==> config.mk <==
export PLATFORM = asap7
export DESIGN_NAME = jt7759_rom_resp
export DESIGN_NICKNAME = d
export VERILOG_FILES = /design/src/rtl/jt7759_rom_resp.sv
export SDC_FILE = /design/constraint.sdc
export NUM_CORES = 1
export LEC_CHECK = 0
export BUFFER_PORTS_ARGS = -buffer_cell BUFx4_ASAP7_75t_R
export CORE_MARGIN = 1
export CORE_UTILIZATION = 40
export CORNER = BC
export CTS_CLUSTER_SIZE = 20
export DETAILED_ROUTE_END_ITERATION = 16
export GPL_TIMING_DRIVEN = 0
export PLACE_DENSITY = 0.69
export RECOVER_POWER = 100
export SYNTH_ARGS = -nofsm -noshare
export SYNTH_HDL_FRONTEND = slang
export SYNTH_SLANG_ARGS = --single-unit
==> constraint.sdc <==
# times in ps, capacitances in fF
create_clock -name clk -period 290 [get_ports clk]
set_input_delay 29 -clock clk [delete_from_list [all_inputs] [get_ports clk]]
set_output_delay 29 -clock clk [all_outputs]
set_load 10 [all_outputs]
==> src/rtl/jt7759_rom_resp.sv <==
// JT7759 ROM responder: two-entry word buffer with LRU fill,
// sequential prefetch and a req/ack fetch port to 16-bit memory.
`timescale 1ns/1ps
module jt7759_rom_resp #(
  parameter bit PREFETCH = 1'b1
) (
  input  logic        rst,
  input  logic        clk,
  input  logic        rom_cs,
  input  logic [16:0] rom_addr,
  output logic [7:0]  rom_data,
  output logic        rom_ok,
  input  logic        flush,
  output logic        mem_req,
  output logic [15:0] mem_addr,
  input  logic        mem_ack,
  input  logic [15:0] mem_data
);

  typedef enum logic [1:0] {
    IDLE,
    FETCH,
    PREF
  } state_t;

  state_t      state_q;
  logic [1:0]  valid_q;
  logic [15:0] tag_q  [2];
  logic [15:0] word_q [2];
  logic        lru_q;
  logic        req_q;
  logic [15:0] maddr_q;
  logic        discard_q;
  logic        ok_q;
  logic [7:0]  data_q;
  logic [16:0] addr_q;

  logic [15:0] cur_d;
  logic [15:0] nxt_d;
  logic        hit0_d;
  logic        hit1_d;
  logic        hit_d;
  logic        nbuf_d;
  logic [15:0] sel_d;
  logic [7:0]  byte_d;

  always_comb begin
    cur_d  = rom_addr[16:1];
    nxt_d  = cur_d + 16'd1;
    hit0_d = valid_q[0] && (tag_q[0] == cur_d);
    hit1_d = valid_q[1] && (tag_q[1] == cur_d);
    hit_d  = hit0_d || hit1_d;
    nbuf_d = (valid_q[0] && (tag_q[0] == nxt_d))
          || (valid_q[1] && (tag_q[1] == nxt_d));
    sel_d  = hit1_d ? word_q[1] : word_q[0];
    byte_d = rom_addr[0] ? sel_d[15:8] : sel_d[7:0];
  end

  always_ff @(posedge clk or posedge rst) begin
    if (rst) begin
      state_q   <= IDLE;
      valid_q   <= 2'b00;
      tag_q[0]  <= '0;
      tag_q[1]  <= '0;
      word_q[0] <= '0;
      word_q[1] <= '0;
      lru_q     <= 1'b0;
      req_q     <= 1'b0;
      maddr_q   <= '0;
      discard_q <= 1'b0;
      ok_q      <= 1'b0;
      data_q    <= '0;
      addr_q    <= '0;
    end else begin
      ok_q   <= rom_cs && hit_d && !flush;
      data_q <= byte_d;
      addr_q <= rom_addr;
      if (rom_cs && hit_d) lru_q <= hit0_d;
      if (flush) valid_q <= 2'b00;
      unique case (state_q)
        IDLE: begin
          if (rom_cs && !hit_d) begin
            req_q   <= 1'b1;
            maddr_q <= cur_d;
            state_q <= FETCH;
          end else if (PREFETCH && rom_cs && hit_d && !nbuf_d) begin
            req_q   <= 1'b1;
            maddr_q <= nxt_d;
            state_q <= PREF;
          end
        end
        FETCH, PREF: begin
          if (mem_ack) begin
            req_q     <= 1'b0;
            state_q   <= IDLE;
            discard_q <= 1'b0;
            // a flush seen during or with the ack drops the word
            if (!flush && !discard_q) begin
              valid_q[lru_q] <= 1'b1;
              tag_q[lru_q]   <= maddr_q;
              word_q[lru_q]  <= mem_data;
              lru_q          <= ~lru_q;
            end
          end else if (flush) begin
            discard_q <= 1'b1;
          end
        end
        default: state_q <= IDLE;
      endcase
    end
  end

  assign mem_req  = req_q;
  assign mem_addr = maddr_q;
  assign rom_data = data_q;
  assign rom_ok   = ok_q && (rom_addr == addr_q);

endmodule
==> impl_metrics.py, run 1 <==
metrics = {
    "run_status": {
        "outcome": "finished clean",
    },
    "worst_setup_path": {
        "criticalPathCategory": "flop to flop",
        "cp.buffers_inverters": 1,
        "critical-path-max-stage-delay_ps": 45,
        "critPathSlowestCell": "DFFASRHQNx1_ASAP7_75t_R",
        "cp_cell_sequence": "XOR2x2 -> AND5x1 -> AND4x1 -> NAND3x1 -> AND3x1 -> BUFx2 -> OR5x1 -> AOI21x1 -> AO21x1",
        "worst_path_dominant_cell_family": "simple AND/OR/NAND/NOR gates",
        "cell_depth_of_the_worst_flop_to_flop_path": 9,
        "setup.worst_path.end_class": "flop",
        "cp_data_required_time_ps": 338,
        "critical_path_depth": 9,
        "start_kind": "flop",
        "critical_path_arrival_ps": 337,
        "timing.critical_path.fanout_max": 10,
    },
    "finish": {
        "area_growth_pct": 27.66,
        "fin_util": 0.5161,
        "layout_filler_cell_count": 1248,
        "layout.cell_area.non_filler_um2": 127.4,
        "share_of_final_layout_standard_cells_stronger_than_drive_strength_1": 0.4545,
        "num-nets-final": 993,
        "antennaDiodeCount": 0,
    },
    "grt": {
        "wire_length_of_the_first_global_routing_pass_um": 3651,
        "track_usage": 0.09089,
        "globalRoute.totalOverflow": 0,
        "largest_net_degree_at_the_start_of_global_routing": 56,
        "first_global_vias": 6808,
    },
    "route": {
        "via_count": 7505,
        "wl_per_cell_um": 2.173,
        "wl_um": 2356,
        "drt_pre_antenna_iters": 6,
        "vias_per_cell": 6.923,
        "route.antenna.remaining_nets": 0,
        "drc": 0,
        "detail_route.iter0.violations": 175,
    },
    "clocking": {
        "tritoncts.num_buffers": 17,
        "clkTransAtPathRegs_ps": 12,
        "clock_tree.htree_level_count": 4,
        "cts-root-buf": "BUFx4_ASAP7_75t_R",
        "clock_insertion_delay_at_the_later_pin_of_the_skew_report_ps": 64,
        "clock_path_buffers": 2,
        "tritoncts": "built",
        "clock_sink_count": 113,
    },
    "floorplan": {
        "initial_core_utilization": 0.4043,
        "design.die.area_um2": 316.7,
        "die_height_um": 17.80,
        "die-width_um": 17.80,
        "core_region_area_um2": 246.9,
        "pin_count": 64,
        "cell_rows": 58,
    },
    "hold_path": {
        "hold_depth": 4,
        "classification_of_the_worst_slack_hold_path": "primary input to flop",
    },
    "flow_run": {
        "number_of_max_cap_violations": 0,
    },
    "logic_synthesis": {
        "post_synth_num_cell_types": 43,
        "synth_top_flop_cell": "DFFASRHQNx1_ASAP7_75t_R",
        "synth_sequential_area_ratio": 0.4291,
        "ys.warnings.count": 1,
        "synth_area_per_cell_um2": 0.1515,
        "netlist.area_leader.share": 0.4291,
        "ys_seq_elements": 113,
        "synthesis.area_um2": 99.83,
        "synth_common_cells": "113 x DFFASRHQNx1_ASAP7_75t_R, 82 x NAND2x1_ASAP7_75t_R, 69 x OA21x2_ASAP7_75t_R",
        "syn-instance-count": 659,
        "proportion_of_register_bits_with_asynchronous_set_or_reset_after_synthesis": 1.000,
        "synth_top_cell_by_area": "DFFASRHQNx1_ASAP7_75t_R",
        "netlist_top_cells_area": "DFFASRHQNx1_ASAP7_75t_R 43%, XOR2x2_ASAP7_75t_R 7.4%, NAND2x1_ASAP7_75t_R 7.2%",
        "synth.most_common_cell": "DFFASRHQNx1_ASAP7_75t_R",
    },
    "timing": {
        "timing.final.hold_violations": 0,
        "drv_slew": 0,
        "finalCriticalPeriod_ps": 289.3,
        "worstMarginPinSlew_ps": 193.5,
        "grt_setup_unrepaired": "yes",
        "timing.setup.tns_ps": 0,
        "worst_hold_slack_ps": 1.826,
        "timing.slew.headroom": 0.3952,
        "timing.final.crit_share": 0.9975,
        "final_setup_skew_ps": 5.395,
        "fmax_mhz": 3457,
        "final-setup-viol-count": 0,
        "postLayoutSetupSlackWorst_ps": 0.7394,
    },
    "placement": {
        "port-buffer-count": 63,
        "dpl_worst_slack_ps": -30.64,
        "place.gp.congestion": 0.6060,
        "placement.cell_area_um2": 115.2,
        "place_hpwl_um": 1727,
    },
    "power": {
        "leakage_nw": 69.10,
        "irDropWorstVdd_mv": 6.866,
        "power_per_cell_area_mw_per_mm2": 26070,
    },
}
==> path summary, 6_finish.rpt <==
kind | end | slack [ps] | start
max in group asynchronous | addr_q[10] | 143 | rst
min reg2reg | discard_q | 38 | discard_q
min | state_q[1] | 2 | mem_ack
max | mem_addr[6] | 0.7 | tag_q[15]
min in group asynchronous | word_q[2] | 14 | rst
max reg2reg | mem_addr[6] | 0.7 | tag_q[15]
==> sequential cells by signal, summed over array words and instances (netlist names), 2 cells and up <==
signal and cells:
addr_q 17, mem_addr 16, rom_data 8, state_q 2, tag_q 32, valid_q 2, word_q 32
==> logic make-up after synthesis <==
family,count (synthesis),synth area share
compound gates,172,0.1959
xor+xnor,64,0.1031
buf+inv,89,0.05973
flops,113,0.4291
other cells,1,0.0004381
simple gates,220,0.2118
==> layout make-up <==
cell class / count / area, µm² / area share
multi-input combinational: 456 / 51.21 / 0.4018
sequential: 113 / 42.84 / 0.3361
timing repair buffer: 165 / 13.30 / 0.1043
tie: 113 / 4.943 / 0.03878
buffer: 46 / 4.199 / 0.03295
tap: 116 / 3.383 / 0.02654
clock buffer: 17 / 3.368 / 0.02643
clock inverter: 15 / 2.333 / 0.01830
inverter: 43 / 1.881 / 0.01476
==> cells in the final DEF (no fill, tap or decap), types with 29 or more instances in the layout <==
cell type                instances
AND2x2_ASAP7_75t_R              29
AO21x1_ASAP7_75t_R              34
BUFx2_ASAP7_75t_R              144
BUFx4_ASAP7_75t_R               39
DFFASRHQNx1_ASAP7_75t_R        113
INVx1_ASAP7_75t_R               43
NAND2x1_ASAP7_75t_R             82
OA21x2_ASAP7_75t_R              69
TIEHIx1_ASAP7_75t_R            113
XOR2x2_ASAP7_75t_R              46
==> stage by stage <==
step | std cells | total power [mW]
5_1_grt | 1084 | 3.417
3_5_place_dp | 952 | 2.634
3_3_place_gp | 950 | 2.634
6_report | 1084 | 3.323
2_1_floorplan | 771 | 2.375
4_1_cts | 1080 | 3.353
==> report_power, final <==
part           total [mW]  internal (mW)  switching [mW]
Combinational        1.54          0.773           0.771
Sequential           1.10          0.924           0.181
Clock               0.675          0.364           0.311
==> what timing repair did <==
item                                    in CTS  in global routing
endpoints found under the setup margin      14                 13
resized for setup                            6                  1
setup buffers                                7                  4
hold endpoints to repair                    70                  0
cloned                                       1                  0
pin swaps                                    2                  4
hold buffers                                88                  0
==> routing by layer <==
layer / up-vias / GRT usage / routed length (µm) / part of all wire
M7: - / 0 / 0 / 0
M6: 0 / 0 / 0 / 0
M5: 0 / 0.02236 / 55 / 0.023
M4: 60 / 0.02334 / 270 / 0.11
M3: 486 / 0.1719 / 1104 / 0.47
M2: 4207 / 0.2300 / 925 / 0.39
M1: 2752 / - / - / -
==> tightest hold or removal path: stages <==
cell and delay [ps]:
BUFx2_ASAP7_75t_R 10, BUFx4_ASAP7_75t_R 17, NOR2x1_ASAP7_75t_R 6, OA21x2_ASAP7_75t_R 16
(Power assumes the default switching activity.)
==> inputs of run 2 (changes only) <==
==> constraint.sdc (replaced) <==
# times in ps, capacitances in fF
create_clock -name clk -period 290 [get_ports clk]
set_input_delay 29 -clock clk [delete_from_list [all_inputs] [get_ports clk]]
set_output_delay 29 -clock clk [all_outputs]
set_load 0.5 [all_outputs]
==> run 2 against run 1 <==
- clock skew is essentially flat
- cell count stayed put
- worst setup slack got worse by 0.60 ps
- register-to-register slack about the same
- highest routed layer unchanged
- critical endpoint is now rom_data[6]
- die area stayed put
- first-iteration DRC count down 4.0%
- global-route usage unchanged
- utilization rose by 0.30 points
- via count rose by 0.11%
- non-clock buffer count is the same
- maximum frequency decreased by 0.21%
==> impl_metrics.py, run 2 (synthesis results as in run 1) <==
metrics = {
    "power": {
        "irDropWorstVdd_mv": 6.600,
        "leakage_nw": 70.09,
        "power_per_cell_area_mw_per_mm2": 24560,
        "totalPowerFinal_mw": 3.148,
    },
    "worst_setup_path": {
        "r2r_slack_ps": 0.1,
        "setup.worst_path.end_class": "flop",
        "criticalPathCategory": "flop to flop",
        "worst_path_dominant_cell_family": "simple AND/OR/NAND/NOR gates",
        "start_kind": "flop",
        "critPathSlowestCell": "DFFASRHQNx1_ASAP7_75t_R",
        "cp.buffers_inverters": 3,
        "critical_path_arrival_ps": 346,
        "critical-path-max-stage-delay_ps": 45,
        "cp_cell_sequence": "XOR2x2 -> AND5x1 -> AND4x1 -> AND3x1 -> BUFx6f -> BUFx2 -> BUFx2 -> AOI211x1 -> AO21x1",
        "cp_data_required_time_ps": 346,
        "timing.critical_path.fanout_max": 10,
        "critical_path.most_common_cell": "BUFx2_ASAP7_75t_R",
    },
    "timing": {
        "timing.final.crit_share": 0.9995,
        "timing.final.hold_violations": 0,
        "grt_setup_unrepaired": "yes",
        "timing.slew.headroom": 0.3966,
        "worstMarginPinSlew_ps": 193.1,
        "final-setup-viol-count": 0,
        "fmax_mhz": 3450,
        "drv_slew": 0,
        "finalCriticalPeriod_ps": 289.9,
        "final_setup_skew_ps": 5.425,
    },
    "floorplan": {
        "die-width_um": 17.80,
        "pin_count": 64,
        "core_region_area_um2": 246.9,
        "initial_core_utilization": 0.4043,
        "die_height_um": 17.80,
        "cell_rows": 58,
        "design.die.area_um2": 316.7,
    },
    "clocking": {
        "clkTransAtPathRegs_ps": 12,
        "tritoncts": "built",
        "clock_tree.htree_level_count": 4,
        "tritoncts.num_buffers": 17,
        "clock_path_buffers": 2,
        "cts-root-buf": "BUFx4_ASAP7_75t_R",
        "clock_sink_count": 113,
        "clock_insertion_delay_at_the_later_pin_of_the_skew_report_ps": 64,
    },
    "finish": {
        "multi_input_comb_area_um2": 51.21,
        "antennaDiodeCount": 0,
        "num-nets-final": 993,
        "registers_with_the_most_flip_flops": "tag_q (32), word_q (32), addr_q (17)",
        "layout_commonest_cell": "BUFx2_ASAP7_75t_R",
        "mostFrequentLayoutCells": "119 x BUFx2_ASAP7_75t_R, 113 x DFFASRHQNx1_ASAP7_75t_R, 113 x TIEHIx1_ASAP7_75t_R",
        "layout_filler_cell_count": 1238,
        "share_of_final_layout_standard_cells_stronger_than_drive_strength_1": 0.4545,
        "layoutNonFillerInstCount": 1084,
        "seq_area_um2": 42.84,
        "area_growth_pct": 28.39,
    },
    "route": {
        "detail_route.iter0.violations": 168,
        "route.layer.m2.wl_um": 942,
        "wl_um": 2357,
        "vias_per_cell": 6.931,
        "wl_m4_um": 253,
        "via_count": 7513,
        "drc": 0,
        "drt_pre_antenna_iters": 5,
        "wl_m3_um": 1104,
        "route.antenna.remaining_nets": 0,
        "wl_per_cell_um": 2.174,
    },
    "grt": {
        "globalRoute.totalOverflow": 0,
        "wire_length_of_the_first_global_routing_pass_um": 3651,
        "first_global_vias": 6808,
        "largest_net_degree_at_the_start_of_global_routing": 56,
        "track_usage": 0.09089,
    },
    "placement": {
        "place.gp.congestion": 0.6060,
        "place_hpwl_um": 1727,
        "total_instance_count_after_detailed_placement": 952,
        "port-buffer-count": 63,
    },
    "hold_path": {
        "classification_of_the_worst_slack_hold_path": "primary input to flop",
    },
    "run_status": {
        "outcome": "finished clean",
    },
    "flow_run": {
        "number_of_max_cap_violations": 0,
    },
}
==> run 2: cell count changes in the layout (fill, tap and decap cells not counted) <==
cell / change
BUFx4_ASAP7_75t_R: +25
BUFx2_ASAP7_75t_R: -25
==> run 2: worst paths after layout <==
kind,startpoint,end,depth (start not counted)
min,mem_ack,state_q[1],4
min reg2reg,discard_q,discard_q,1
min in group asynchronous,rst,word_q[2],4
max in group asynchronous,rst,addr_q[10],5
max reg2reg,tag_q[15],rom_data[6],9
max,tag_q[15],rom_data[6],9
==> run 2: area by class of cell <==
| type | instances | area share |
|---|---|---|
| flip-flops and latches | 113 | 0.3342 |
| inverters | 43 | 0.01467 |
| clock buffers | 17 | 0.02628 |
| multi-input cells | 456 | 0.3995 |
| repair buffers | 165 | 0.1094 |
| well taps | 116 | 0.02639 |
| clock inverters | 15 | 0.01820 |
| tie cells | 113 | 0.03856 |
| plain buffers | 46 | 0.03276 |
==> run 2: worst reg2reg max path, stage delays in order, from the launching register on <==
cell	delay, ps
DFFASRHQNx1_ASAP7_75t_R	45
XOR2x2_ASAP7_75t_R	33
AND5x1_ASAP7_75t_R	30
AND4x1_ASAP7_75t_R	27
AND3x1_ASAP7_75t_R	26
BUFx6f_ASAP7_75t_R	16
BUFx2_ASAP7_75t_R	23
BUFx2_ASAP7_75t_R	38
AOI211x1_ASAP7_75t_R	25
AO21x1_ASAP7_75t_R	20
==> run 2: per-stage QoR <==
| stage | setup WS, ps | util | TNS [ps] | area (µm²) | hold WS, ps |
|---|---|---|---|---|---|
| 2_1_floorplan | 9.986 | - | 0 | 104.7 | 19.03 |
| 4_1_cts | 1.278 | 0.5198 | 0 | 128.4 | 0.6719 |
| 5_1_grt | -4.890 | 0.5191 | -11.40 | 128.2 | 0.1310 |
| 3_5_place_dp | -30.64 | 0.4666 | -423.5 | 115.2 | 35.90 |
| 3_3_place_gp | -30.23 | 0.4639 | -2527 | 114.5 | 35.86 |
| 6_report | 0.1442 | 0.5191 | 0 | 128.2 | 1.910 |
==> run 2: power breakdown <==
| group | leakage [nW] | switching [mW] | total [mW] | internal, mW |
|---|---|---|---|---|
| clock | 4.38 | 0.311 | 0.675 | 0.364 |
| combinational | 51.9 | 0.562 | 1.37 | 0.807 |
| sequential | 13.8 | 0.181 | 1.10 | 0.924 |
==> run 2: what timing repair did <==
item / CTS / global route
endpoints found under the setup margin: 14 / 13
pin swaps: 2 / 4
resized for setup: 6 / 1
hold endpoints to repair: 70 / 0
hold buffers: 88 / 0
cloned: 1 / 0
setup buffers: 7 / 4
==> run 2: layer usage <==
layer | share of wire | up-vias | GRT usage
M7 | 0 | - | 0
M6 | 0 | 0 | 0
M5 | 0.024 | 0 | 0.02236
M4 | 0.11 | 60 | 0.02334
M3 | 0.47 | 470 | 0.1719
M2 | 0.40 | 4231 | 0.2300
M1 | - | 2752 | -
